<file path="src/rtl/fractal_job_arbiter.sv">
// Round-robin arbiter sharing one fractal_kernel among NUM_REQ requesters, with tagged responses.
// Define FRACTAL_ARB_WATCHDOG_EN to add the hung-kernel watchdog (FLUSH state, error responses).
module fractal_job_arbiter #(
  parameter int unsigned NUM_REQ = 4,
  parameter int unsigned ID_W    = 3,
  parameter int unsigned TIMEOUT = 1024
) (
  input  logic                     clk,
  input  logic                     rst_n,
  input  logic [NUM_REQ-1:0]       req_valid,
  output logic [NUM_REQ-1:0]       req_ready,
  input  logic [NUM_REQ*256-1:0]   req_pixel,
  input  logic [NUM_REQ*32-1:0]    req_config,
  output logic [255:0]             krn_pixel_block,
  output logic [31:0]              krn_config,
  output logic                     krn_srst_n,
  input  logic [127:0]             krn_coeff,
  input  logic                     krn_valid,
  output logic                     rsp_valid,
  input  logic                     rsp_ready,
  output logic [ID_W-1:0]          rsp_id,
  output logic [127:0]             rsp_coeff,
  output logic                     rsp_error
);

  localparam int unsigned PIX_W   = 256;
  localparam int unsigned CFG_W   = 32;
  localparam int unsigned COEFF_W = 128;
  localparam int unsigned SUM_W   = ID_W + 1;

  typedef enum logic [1:0] {
    ST_IDLE  = 2'd0,
    ST_WAIT  = 2'd1,
    ST_FLUSH = 2'd2,
    ST_RESP  = 2'd3
  } state_t;

  state_t             state;
  state_t             state_nxt;
  logic [ID_W-1:0]    rr_ptr;
  logic [ID_W-1:0]    grant_idx;
  logic [ID_W-1:0]    grant_off;
  logic [ID_W-1:0]    job_id;
  logic [NUM_REQ-1:0] req_rot;
  logic [SUM_W-1:0]   grant_sum;
  logic               grant_any;
  logic               grant_fire;
  logic               armed;
  logic               done_c;
  logic [PIX_W-1:0]   pix_q;
  logic [CFG_W-1:0]   cfg_q;
  logic [COEFF_W-1:0] coeff_q;
  logic               rsp_valid_q;

`ifdef FRACTAL_ARB_WATCHDOG_EN
  localparam int unsigned WD_W = (TIMEOUT > 1) ? $clog2(TIMEOUT) : 1;
  logic [WD_W-1:0] wd_cnt;
  logic            wd_expired;
  logic            flush_cnt;
  logic            srst_n_q;
  logic            rsp_error_q;

  assign wd_expired = (wd_cnt == WD_W'(TIMEOUT - 1));
  assign krn_srst_n = srst_n_q;
  assign rsp_error  = rsp_error_q;
`else
  assign krn_srst_n = 1'b1;
  assign rsp_error  = 1'b0;
`endif

  // Rotate requests so rr_ptr lands on bit 0, pick the lowest set bit, rotate back.
  always_comb begin
    req_rot   = NUM_REQ'({req_valid, req_valid} >> rr_ptr);
    grant_off = '0;
    for (int j = NUM_REQ - 1; j >= 0; j--) begin
      if (req_rot[j]) grant_off = ID_W'(j);
    end
    grant_sum = {1'b0, rr_ptr} + {1'b0, grant_off};
    if (grant_sum >= SUM_W'(NUM_REQ)) grant_idx = ID_W'(grant_sum - SUM_W'(NUM_REQ));
    else                              grant_idx = grant_sum[ID_W-1:0];
    grant_any = |req_valid;
  end

  assign done_c = armed && krn_valid;

  always_ff @(posedge clk or negedge rst_n) begin
    if (!rst_n) state <= ST_IDLE;
    else        state <= state_nxt;
  end

  always_comb begin
    state_nxt = state;
    case (state)
      ST_IDLE: if (grant_any) state_nxt = ST_WAIT;
      ST_WAIT: begin
        if (done_c) state_nxt = ST_RESP;
`ifdef FRACTAL_ARB_WATCHDOG_EN
        else if (wd_expired) state_nxt = ST_FLUSH;
`endif
      end
`ifdef FRACTAL_ARB_WATCHDOG_EN
      ST_FLUSH: if (flush_cnt) state_nxt = ST_RESP;
`else
      ST_FLUSH: state_nxt = ST_IDLE;
`endif
      ST_RESP: if (rsp_ready) state_nxt = ST_IDLE;
      default: state_nxt = ST_IDLE;
    endcase
  end

  // Grant strobe is combinational and masked while reset is held.
  always_comb begin
    grant_fire = 1'b0;
    req_ready  = '0;
    if (state == ST_IDLE && grant_any && rst_n) begin
      grant_fire = 1'b1;
      req_ready  = NUM_REQ'(1) << grant_idx;
    end
  end

  always_ff @(posedge clk or negedge rst_n) begin
    if (!rst_n) begin
      rr_ptr      <= '0;
      job_id      <= '0;
      pix_q       <= '0;
      cfg_q       <= '0;
      coeff_q     <= '0;
      armed       <= 1'b0;
      rsp_valid_q <= 1'b0;
    end else begin
      if (grant_fire) begin
        pix_q  <= PIX_W'(req_pixel >> (32'(grant_idx) * PIX_W));
        cfg_q  <= CFG_W'(req_config >> (32'(grant_idx) * CFG_W));
        job_id <= grant_idx;
        rr_ptr <= (grant_idx == ID_W'(NUM_REQ - 1)) ? '0 : grant_idx + 1'b1;
        armed  <= 1'b0;
      end
      // A valid still held from the previous job must drop before we trust it.
      if (state == ST_WAIT) begin
        if (!krn_valid) armed <= 1'b1;
        if (done_c) coeff_q <= krn_coeff;
      end
`ifdef FRACTAL_ARB_WATCHDOG_EN
      if (state == ST_FLUSH && flush_cnt) coeff_q <= '0;
`endif
      rsp_valid_q <= (state_nxt == ST_RESP);
    end
  end

`ifdef FRACTAL_ARB_WATCHDOG_EN
  always_ff @(posedge clk or negedge rst_n) begin
    if (!rst_n) begin
      wd_cnt      <= '0;
      flush_cnt   <= 1'b0;
      srst_n_q    <= 1'b1;
      rsp_error_q <= 1'b0;
    end else begin
      if (grant_fire) wd_cnt <= '0;
      else if (state == ST_WAIT && wd_cnt != '1) wd_cnt <= wd_cnt + 1'b1;
      if (state == ST_WAIT && done_c) rsp_error_q <= 1'b0;
      if (state == ST_FLUSH) begin
        flush_cnt <= ~flush_cnt;
        if (flush_cnt) rsp_error_q <= 1'b1;
      end
      srst_n_q <= (state_nxt != ST_FLUSH);
    end
  end
`endif

  assign krn_pixel_block = pix_q;
  assign krn_config      = cfg_q;
  assign rsp_valid       = rsp_valid_q;
  assign rsp_id          = job_id;
  assign rsp_coeff       = coeff_q;

endmodule

</file>
<file path="config.mk">
export PLATFORM = ihp-sg13g2
export DESIGN_NAME = fractal_job_arbiter
export DESIGN_NICKNAME = d
export VERILOG_FILES = /design/src/rtl/fractal_job_arbiter.sv
export SDC_FILE = /design/constraint.sdc
export NUM_CORES = 1
export LEC_CHECK = 0
export BUFFER_PORTS_ARGS = -buffer_cell sg13g2_buf_2
export CAP_MARGIN = 20
export CORE_AREA = 30 30 562 565
export CTS_CLUSTER_SIZE = 5
export DETAILED_ROUTE_END_ITERATION = 12
export DIE_AREA = 0 0 592 595
export PLACE_DENSITY_LB_ADDON = 0.08
export SYNTH_ARGS = -nofsm -noshare
export SYNTH_HDL_FRONTEND = slang
export SYNTH_SLANG_ARGS = --single-unit
export TNS_END_PERCENT = 10
</file>
<file path="constraint.sdc">
create_clock -name clk -period 1.7 [get_ports clk]
set_input_delay 0.17 -clock clk [delete_from_list [all_inputs] [get_ports clk]]
set_output_delay 0.17 -clock clk [all_outputs]
set_load 0.02 [all_outputs]
</file>
==> flow_summary.json, run 1 <==
{
  "dpl_cell_area_mm2": 0.0568,
  "cts-htree-levels": 4,
  "syn_inst": 1994,
  "syn-mean-instance-area_um2": 20.2,
  "power_frac_clock": 0.237,
  "critPathTopFamily": "buffers and inverters",
  "seq_area_frac_synth": 0.515,
  "hold_class": "input pin to flop",
  "fin_util": 0.288,
  "grt_usage": 0.105,
  "routed-wl-metal3_um": 146000,
  "dp.cells": 4030,
  "fin_nets": 6604,
  "first_pass_iters": 5,
  "fmax_mhz": 597,
  "cts_tree": "done",
  "cts_root_buf": "buf_16",
  "hpwl_um": 265000,
  "critPathBufInv": 6,
  "numCtsBuffers": 102,
  "final-setup-viol-count": 0,
  "regArea_mm2": 0.0207,
  "initial_utilization": 0.142,
  "grt_overflow": 0,
  "die-height_um": 595,
  "wire_per_inst_um": 57.2,
  "pre_cts_slack_ps": -173,
  "synth_warnings": 1,
  "via_count": 31831,
  "grt_max_degree": 17,
  "drc": 0,
  "peakVddDrop_mv": 13.4,
  "cp.depth": 12,
  "ant_nets": 0,
  "nFillCells": 19090,
  "p_sw_mw": 19.2,
  "worstSetupPathType": "flop to flop",
  "drt_iter0_drc": 2426,
  "postLayoutCellArea_mm2": 0.0817,
  "drt-vias-per-instance": 5.97,
  "routabilityCongestion": 0.672,
  "power.internal_mw": 39.8,
  "pwr_density_cell_mw_per_mm2": 722,
  "totalPowerFinal_mw": 58.9,
  "syn_area_mm2": 0.0403,
  "final-hold-violation-count": 0,
  "first_global_vias": 32806,
  "max_stage_delay_ps": 240,
  "min_period_ps": 1670,
  "fin_skew_ps": 14.8,
  "core_area_mm2": 0.283,
  "die_w_um": 592,
  "required_ps": 1930,
  "p_leak_nw": 13400,
  "ios": 1714,
  "p_seq_frac": 0.365,
  "tightest_slew_ps": 379,
  "drv_cap": 0,
  "ys_ff_latch": 423,
  "route.metal4.wl_um": 8170,
  "antenna_found_initial": 60,
  "cpMaxStageDelayCell": "dfrbpq_2",
  "drv_fanout": 1,
  "cts_sinks": 423,
  "startpoint_type": "flop",
  "violations": "max-fanout violations",
  "worstSkewPairLatency_ps": 370,
  "cts_buffer_depth": 3,
  "hold_ws_ps": 93.8,
  "fin_ws_ps": 25.6,
  "rows": 141,
  "rsz0062_at_grt": "true",
  "taps": 0,
  "period_share": 0.985,
  "grt_pass1_wl_um": 377000,
  "outcome": "complete, but fails checks",
  "wirelength_metal2_um": 150000,
  "drive_gt1_frac": 0.394,
  "wl_um": 305000,
  "finalSetupTns_ps": 0,
  "slew_headroom": 0.849,
  "cp_common_cell": "a22oi_1",
  "slew_viol_final": 0,
  "yosys.cell_types.count": 26,
  "area_growth_pct": 103,
  "path_max_fanout": 8,
  "hold_depth": 3,
  "port_buffers": 1710,
  "ff2ff_setup_slack_ps": 30,
  "path_clk_slew_ps": 20,
  "p_sw_frac": 0.325,
  "crit_chain": "nor2b_2 -> a22oi_1 -> or2_1 -> o21ai_1 -> buf_1 -> buf_8 -> buf_16 -> buf_2 -> buf_8 -> buf_1 -> a22oi_1 -> a22oi_1",
  "endpoint_kind": "flop",
  "critPathArrivalTime_ps": 1900,
  "die-area_mm2": 0.352,
  "multi_input_area_mm2": 0.0134,
  "final_cells": 5330,
  "rr_worst_depth": 12,
  "p_comb_frac": 0.399
}
-- what timing repair did --
action	4_1_cts	5_1_grt
resized for setup	38	94
hold endpoints to repair	414	233
setup buffers	32	17
endpoints found under the setup margin	102	158
hold buffers	836	303
gates cloned	0	0
pin swaps	17	97
-- registers in the layout (all words and copies together) (netlist names) --
| signal | cells |
|---|---|
| rsp_valid | 1 |
| rsp_id | 2 |
| armed | 1 |
| rr_ptr | 2 |
| krn_pixel_block | 256 |
| krn_config | 32 |
| state | 1 |
| rsp_coeff | 128 |
-- worst reg2reg max path, stage by stage (launching register included) --
cell and delay, ps:
dfrbpq_2 240, nor2b_2 140, a22oi_1 60, or2_1 110, o21ai_1 120, buf_1 110, buf_8 110, buf_16 110
buf_2 90, buf_8 80, buf_1 80, a22oi_1 170, a22oi_1 120
-- logic make-up after synthesis --
family | synth area share
flip-flops | 0.515
AND/OR/NAND/NOR | 0.00789
buffers and inverters | 0.153
multiplexers | 0.0577
other | 0.000361
AO/OA/AOI/OAI | 0.266
-- worst paths after layout --
path / startpoint / to
min in group asynchronous: rst_n / krn_pixel_block[216]
max: rr_ptr[0] / krn_pixel_block[194]
max in group asynchronous: rst_n / krn_pixel_block[129]
max reg2reg: rr_ptr[0] / krn_pixel_block[194]
min reg2reg: armed / armed
min: req_pixel[915] / krn_pixel_block[147]
-- Yosys cell counts --
cell / count / share of area
buf_8: 43 / 0.025
inv_1: 294 / 0.040
a21oi_1: 5 / 0.0011
buf_2: 84 / 0.019
or3_1: 1 / 0.00032
nand2_1: 7 / 0.0013
nand3_1: 1 / 0.00023
a21o_2: 1 / 0.00036
or2_1: 3 / 0.00068
nor2b_1: 1 / 0.00023
tielo: 1 / 0.00018
buf_4: 39 / 0.014
nand3b_1: 1 / 0.00032
nor2b_2: 3 / 0.00095
a221oi_1: 289 / 0.10
dfrbpq_1: 423 / 0.51
buf_16: 48 / 0.054
buf_1: 5 / 0.00090
mux2_1: 128 / 0.058
tiehi: 1 / 0.00018
a22oi_1: 579 / 0.16
nor2_1: 8 / 0.0014
a21o_1: 3 / 0.00095
o21ai_1: 15 / 0.0034
nand2b_1: 7 / 0.0016
and2_1: 4 / 0.00090
-- power by group through the flow --
stage               Combinational [mW]  Clock, mW  Sequential, mW
floorplan                         8.60          0            23.7
global placement                  21.3          0            21.6
detailed placement                21.1          0            21.5
CTS                               22.7       14.1            21.5
global route                      25.2       14.5            21.9
finish                            23.5       13.9            21.5
-- layer usage --
metal   part of all wire  track usage  vias up
Metal5            0.0040      0.00101        -
Metal4             0.027      0.00156      102
Metal3              0.48        0.186     1093
Metal2              0.49        0.237    15810
Metal1                 -            -    14826
-- cell type report --
cell class | count | area share
Antenna cell | 4 | 0.000267
Inverter | 294 | 0.0197
Clock buffer | 113 | 0.0628
Clock inverter | 1 | 0.0000889
Sequential cell | 423 | 0.254
Multi-Input combinational cell | 1056 | 0.164
Timing Repair Buffer | 3436 | 0.499
Tie cell | 3 | 0.000267
-- cells in the final DEF (no fill, tap or decap), drive strengths merged --
cell / n
buf: 2410
dlygate4sd3: 1139
a22oi: 579
dfrbpq: 423
inv: 295
a221oi: 289
mux2: 128
o21ai: 15
nor2: 8
nand2b: 7
nand2: 7
a21oi: 5
antennanp: 4
nor2b: 4
a21o: 4
and2: 4
or2: 3
tielo: 2
nand3b: 1
nand3: 1
or3: 1
tiehi: 1
Note: power is estimated with default switching activity, not from simulation.
==> run 2, diff against run 1 <==
--- a/config.mk
+++ b/config.mk
@@ -7,10 +7,10 @@
 export LEC_CHECK = 0
 export BUFFER_PORTS_ARGS = -buffer_cell sg13g2_buf_2
 export CAP_MARGIN = 20
-export CORE_AREA = 30 30 562 565
+export CORE_AREA = 18 18 566 569
 export CTS_CLUSTER_SIZE = 5
 export DETAILED_ROUTE_END_ITERATION = 12
-export DIE_AREA = 0 0 592 595
+export DIE_AREA = 0 0 584 587
 export PLACE_DENSITY_LB_ADDON = 0.08
 export SYNTH_ARGS = -nofsm -noshare
 export SYNTH_HDL_FRONTEND = slang
==> run 2 against run 1 <==
  * The run still ends with max-fanout violations unresolved
  * Design area decreased by 0.58%
  * Register-to-register slack improved by 20 ps
  * Clock-buffer cell count unchanged
  * Sequential cell count unchanged
  * Sequential power about the same
  * Utilization decreased by 1.8 points
  * Die area decreased by 2.7%
  * Critical endpoint is now krn_config[16]
  * Clock skew increased by 5.9 ps
  * Worst setup slack improved by 22 ps
==> flow_summary.json, run 2 (synthesis gave the netlist of run 1 again) <==
{
  "outcome": "complete, but fails checks",
  "violations": "max-fanout violations",
  "rows": 145,
  "cts_tree": "done",
  "grt_pass1_wl_um": 370000,
  "hold_class": "input pin to flop",
  "ant_nets": 0,
  "period_share": 0.972,
  "drv_fanout": 1,
  "first_pass_iters": 5,
  "initial_utilization": 0.134,
  "path_clk_slew_ps": 20,
  "grt_usage": 0.105,
  "final_cell_mix": "1824 x buf_2, 1135 x dlygate4sd3_1, 579 x a22oi_1",
  "cts_root_buf": "buf_16",
  "ff2ff_setup_slack_ps": 50,
  "slew_headroom": 0.866,
  "first_global_vias": 32999,
  "totalPowerFinal_mw": 58.6,
  "layout_commonest_cell": "buf_2",
  "wl_um": 295000,
  "critPathArrivalTime_ps": 1880,
  "fin_nets": 6572,
  "crit_chain": "buf_8 -> nor2b_2 -> a22oi_1 -> or2_1 -> o21ai_1 -> buf_8 -> buf_2 -> buf_4 -> buf_1 -> a22oi_1 -> a22oi_1",
  "postLayoutCellArea_mm2": 0.0812,
  "cts-htree-levels": 4,
  "hpwl_um": 257000,
  "grt_max_degree": 17,
  "drv_cap": 0,
  "peakVddDrop_mv": 12.4,
  "ios": 1714,
  "critPathTopFamily": "buffers and inverters",
  "cts_buffer_depth": 3,
  "rr_worst_depth": 11,
  "fin_skew_ps": 20.7,
  "largest_reg_flops": 256,
  "startpoint_type": "flop",
  "numCtsBuffers": 102,
  "p_leak_nw": 14500,
  "min_period_ps": 1650,
  "required_ps": 1930,
  "final-hold-violation-count": 0,
  "drt-vias-per-instance": 6.00,
  "grt_overflow": 0,
  "area_growth_pct": 102,
  "finalSetupTns_ps": 0,
  "drc": 0,
  "hold_ws_ps": 73.1,
  "max_stage_delay_ps": 200,
  "path_max_fanout": 8,
  "critPathBufInv": 5,
  "drt_iter0_drc": 2383,
  "drive_gt1_frac": 0.393,
  "tightest_slew_ps": 335,
  "fmax_mhz": 605,
  "reg2reg_from": "rr_ptr[1]",
  "cts_sinks": 423,
  "wire_per_inst_um": 55.6,
  "fin_ws_ps": 48.1,
  "cpMaxStageDelayCell": "dfrbpq_2",
  "worstSetupPathType": "flop to flop",
  "die_w_um": 584,
  "antenna_found_initial": 46,
  "taps": 0,
  "min_to": "krn_pixel_block[187]",
  "via_count": 31781,
  "rsz0062_at_grt": "true",
  "min_from": "req_pixel[955]",
  "die-height_um": 587,
  "pre_cts_slack_ps": -57.3,
  "cp_common_cell": "a22oi_1",
  "reg2reg_to": "krn_config[16]",
  "endpoint_kind": "flop",
  "pwr_density_cell_mw_per_mm2": 721,
  "port_buffers": 1710,
  "slew_viol_final": 0,
  "worstSkewPairLatency_ps": 380,
  "hold_depth": 3,
  "core_area_mm2": 0.300,
  "die-area_mm2": 0.343,
  "dpl_cell_area_mm2": 0.0570,
  "routabilityCongestion": 0.687,
  "final-setup-viol-count": 0
}
## run 2: worst register-to-register path: stages, from the launching register on
cell and delay, ps:
dfrbpq_2 200, buf_8 80, nor2b_2 50, a22oi_1 60, or2_1 120, o21ai_1 130, buf_8 120, buf_2 150
buf_4 170, buf_1 170, a22oi_1 150, a22oi_1 110
## run 2: worst max path at each step
stage,startpoint,end,slack [ps],cells past startpoint
finish,rr_ptr[1],krn_config[16],50,11
global route,rr_ptr[1],req_ready[3],-80,9
CTS,rr_ptr[1],req_ready[1],-30,9
detailed placement,rr_ptr[1],krn_pixel_block[119],-60,12
global placement,req_valid[0],krn_pixel_block[96],-20,10
floorplan,rr_ptr[1],krn_config[0],460,10
## run 2: area by class of cell
type	instances	area, um^2
Clock inverter	1	7.26
Antenna cell	4	21.8
Timing Repair Buffer	3404	40300
Fill cell	20569	219000
Sequential cell	423	20700
Multi-Input combinational cell	1056	13400
Clock buffer	113	5130
Tie cell	3	21.8
Inverter	294	1600
## run 2: metal layers
metal | track usage | wire length [um] | vias up
Metal4 | 0.000745 | 8300 | 72
Metal1 | - | - | 14773
Metal5 | 0 | 727 | -
Metal2 | 0.238 | 144000 | 15833
Metal3 | 0.186 | 142000 | 1103
## run 2: power breakdown
group | internal [mW] | total (mW) | switching [mW]
Combinational | 10.1 | 23.1 | 13.0
Sequential | 19.8 | 21.5 | 1.70
Clock | 9.62 | 14.0 | 4.38
## run 2: repair_timing
action | 4_1_cts | 5_1_grt
endpoints found under the hold margin | 417 | 228
hold buffers | 831 | 304
pin swaps | 10 | 18
setup endpoints to repair | 9 | 213
cloned | 0 | 0
gates resized for setup | 24 | 18
setup buffers | 18 | 7
## run 2: stage by stage
step | utilization | cells
CTS | 0.253 | 4984
global route | 0.270 | 5297
detailed placement | 0.190 | 4022
global placement | 0.190 | 4020
finish | 0.270 | 5298
floorplan | - | 1995
==> run 3, diff against run 2 <==
--- a/config.mk
+++ b/config.mk
@@ -5,13 +5,12 @@
 export SDC_FILE = /design/constraint.sdc
 export NUM_CORES = 1
 export LEC_CHECK = 0
-export BUFFER_PORTS_ARGS = -buffer_cell sg13g2_buf_2
-export CAP_MARGIN = 20
+export BUFFER_PORTS_ARGS = -buffer_cell sg13g2_buf_1
+export CAP_MARGIN = 0
 export CORE_AREA = 18 18 566 569
 export CTS_CLUSTER_SIZE = 5
 export DETAILED_ROUTE_END_ITERATION = 12
 export DIE_AREA = 0 0 584 587
-export PLACE_DENSITY_LB_ADDON = 0.08
 export SYNTH_ARGS = -nofsm -noshare
 export SYNTH_HDL_FRONTEND = slang
 export SYNTH_SLANG_ARGS = --single-unit
==> run 3 against run 2 <==
  * Critical path type unchanged
  * Power is 1.6% higher
  * First-iteration DRC count is 140% higher
  * Combinational power up 2%
  * Final cell count decreased by 1.1%
  * Clock skew is 3.9 ps higher
  * The run ends with max-fanout violations, negative setup slack unresolved
==> flow_summary.json, run 3 (synthesis gave the netlist of run 1 again) <==
{
  "peakVddDrop_mv": 17.7,
  "cts_tree": "done",
  "finalSetupTns_ps": -1170,
  "antenna_found_initial": 106,
  "ios": 1714,
  "rows": 145,
  "postLayoutCellArea_mm2": 0.0775,
  "p_seq_frac": 0.370,
  "routabilityCongestion": 0.759,
  "critPathArrivalTime_ps": 2040,
  "cts_buffer_depth": 3,
  "final-hold-violation-count": 0,
  "grt_usage": 0.115,
  "cts_sinks": 423,
  "power_frac_clock": 0.235,
  "route.metal4.wl_um": 42400,
  "drt_iter0_drc": 5774,
  "grt_overflow": 0,
  "fin_skew_ps": 24.5,
  "hold_class": "input pin to flop",
  "p_sw_mw": 20.7,
  "initial_utilization": 0.134,
  "p_comb_frac": 0.395,
  "wirelength_metal2_um": 137000,
  "wire_per_inst_um": 63.8,
  "endpoint_kind": "flop",
  "rsz0062_at_grt": "true",
  "cts_root_buf": "buf_16",
  "pwr_density_cell_mw_per_mm2": 767,
  "totalPowerFinal_mw": 59.5,
  "drive_gt1_frac": 0.0806,
  "die_w_um": 584,
  "nFillCells": 19688,
  "core_area_mm2": 0.300,
  "p_leak_nw": 14800,
  "port_buffers": 1710,
  "fin_nets": 6492,
  "wl_um": 335000,
  "final-setup-viol-count": 28,
  "worstSetupPathType": "flop to flop",
  "min_period_ps": 1810,
  "final_cells": 5242,
  "first_pass_iters": 6,
  "path_clk_slew_ps": 20,
  "violations": "max-fanout violations, negative setup slack",
  "cts-htree-levels": 4,
  "numCtsBuffers": 102,
  "layout_commonest_cell": "buf_1",
  "die-area_mm2": 0.343,
  "period_share": 1.07,
  "grt_pass1_wl_um": 402000,
  "startpoint_type": "flop",
  "drv_fanout": 1,
  "outcome": "complete, but fails checks",
  "drv_cap": 0,
  "tightest_slew_ps": 568,
  "hpwl_um": 263000,
  "slew_viol_final": 0,
  "grt_max_degree": 17,
  "area_growth_pct": 92.5,
  "dpl_cell_area_mm2": 0.0535,
  "pre_cts_slack_ps": -493,
  "final_cell_mix": "1993 x buf_1, 1036 x dlygate4sd3_1, 579 x a22oi_1",
  "dp.cells": 4020,
  "largest_reg_flops": 256,
  "p_sw_frac": 0.348,
  "fin_util": 0.258,
  "die-height_um": 587,
  "worstSkewPairLatency_ps": 380,
  "fmax_mhz": 552,
  "drc": 0,
  "fin_ws_ps": -111,
  "routed-wl-metal3_um": 147000,
  "power.internal_mw": 38.7,
  "via_count": 37624,
  "required_ps": 1930,
  "top_layer": "Metal5",
  "ant_nets": 0,
  "taps": 0,
  "drt-vias-per-instance": 7.18,
  "path_max_fanout": 8,
  "slew_headroom": 0.773,
  "first_global_vias": 33757,
  "hold_ws_ps": 86.2
}
## run 3: cell count changes in the layout (fill, tap and decap cells not counted), sizes merged
cell	before	now
buf	2382	2401
antennanp	4	28
dlygate4sd3	1135	1036
## run 3: layout make-up
class,instances,area [um^2],share of cell area
Clock buffer,113,5130,0.0661
Sequential cell,423,20700,0.267
Clock inverter,1,7.26,0.0000936
Tie cell,3,21.8,0.000281
Inverter,294,1600,0.0206
Multi-Input combinational cell,1056,13400,0.173
Antenna cell,28,152,0.00197
Timing Repair Buffer,3324,36500,0.471
## run 3: worst max-delay path: stages (launching register included)
cell	delay [ps]
dfrbpq_2	230
nor2b_2	140
a22oi_1	70
or2_1	120
o21ai_1	140
buf_8	130
buf_2	180
buf_4	170
buf_2	150
buf_2	140
a22oi_1	110
a22oi_1	90
## run 3: final timing paths
check,cells after the start,from,slack (ps),to
max reg2reg,11,rr_ptr[0],-110,krn_pixel_block[213]
max in group asynchronous,6,rst_n,570,rsp_coeff[109]
min,3,req_pixel[229],90,krn_pixel_block[229]
min in group asynchronous,3,rst_n,410,krn_pixel_block[127]
min reg2reg,2,rsp_id[1],300,rsp_id[1]
max,11,rr_ptr[0],-110,krn_pixel_block[213]
## run 3: repair_timing
| item | in CTS | in global routing |
|---|---|---|
| cloned | 0 | 0 |
| setup endpoints to repair | 144 | 278 |
| pin swaps | 46 | 146 |
| hold buffers | 833 | 203 |
| resized for setup | 54 | 158 |
| endpoints found under the hold margin | 411 | 186 |
| setup buffers | 27 | 22 |
## run 3: metal layers
| metal | track usage | up-vias |
|---|---|---|
| Metal5 | 0.00779 | - |
| Metal4 | 0.0272 | 643 |
| Metal3 | 0.191 | 4379 |
| Metal2 | 0.242 | 17959 |
| Metal1 | - | 14643 |
## run 3: power groups by stage
stage          sequential [mW]  clock [mW]  combinational [mW]
4_1_cts                   21.7        14.0                21.4
3_3_place_gp              21.7           0                19.4
3_5_place_dp              21.7           0                19.6
2_1_floorplan             23.7           0                8.60
5_1_grt                   22.2        14.5                24.6
6_report                  22.0        14.0                23.5
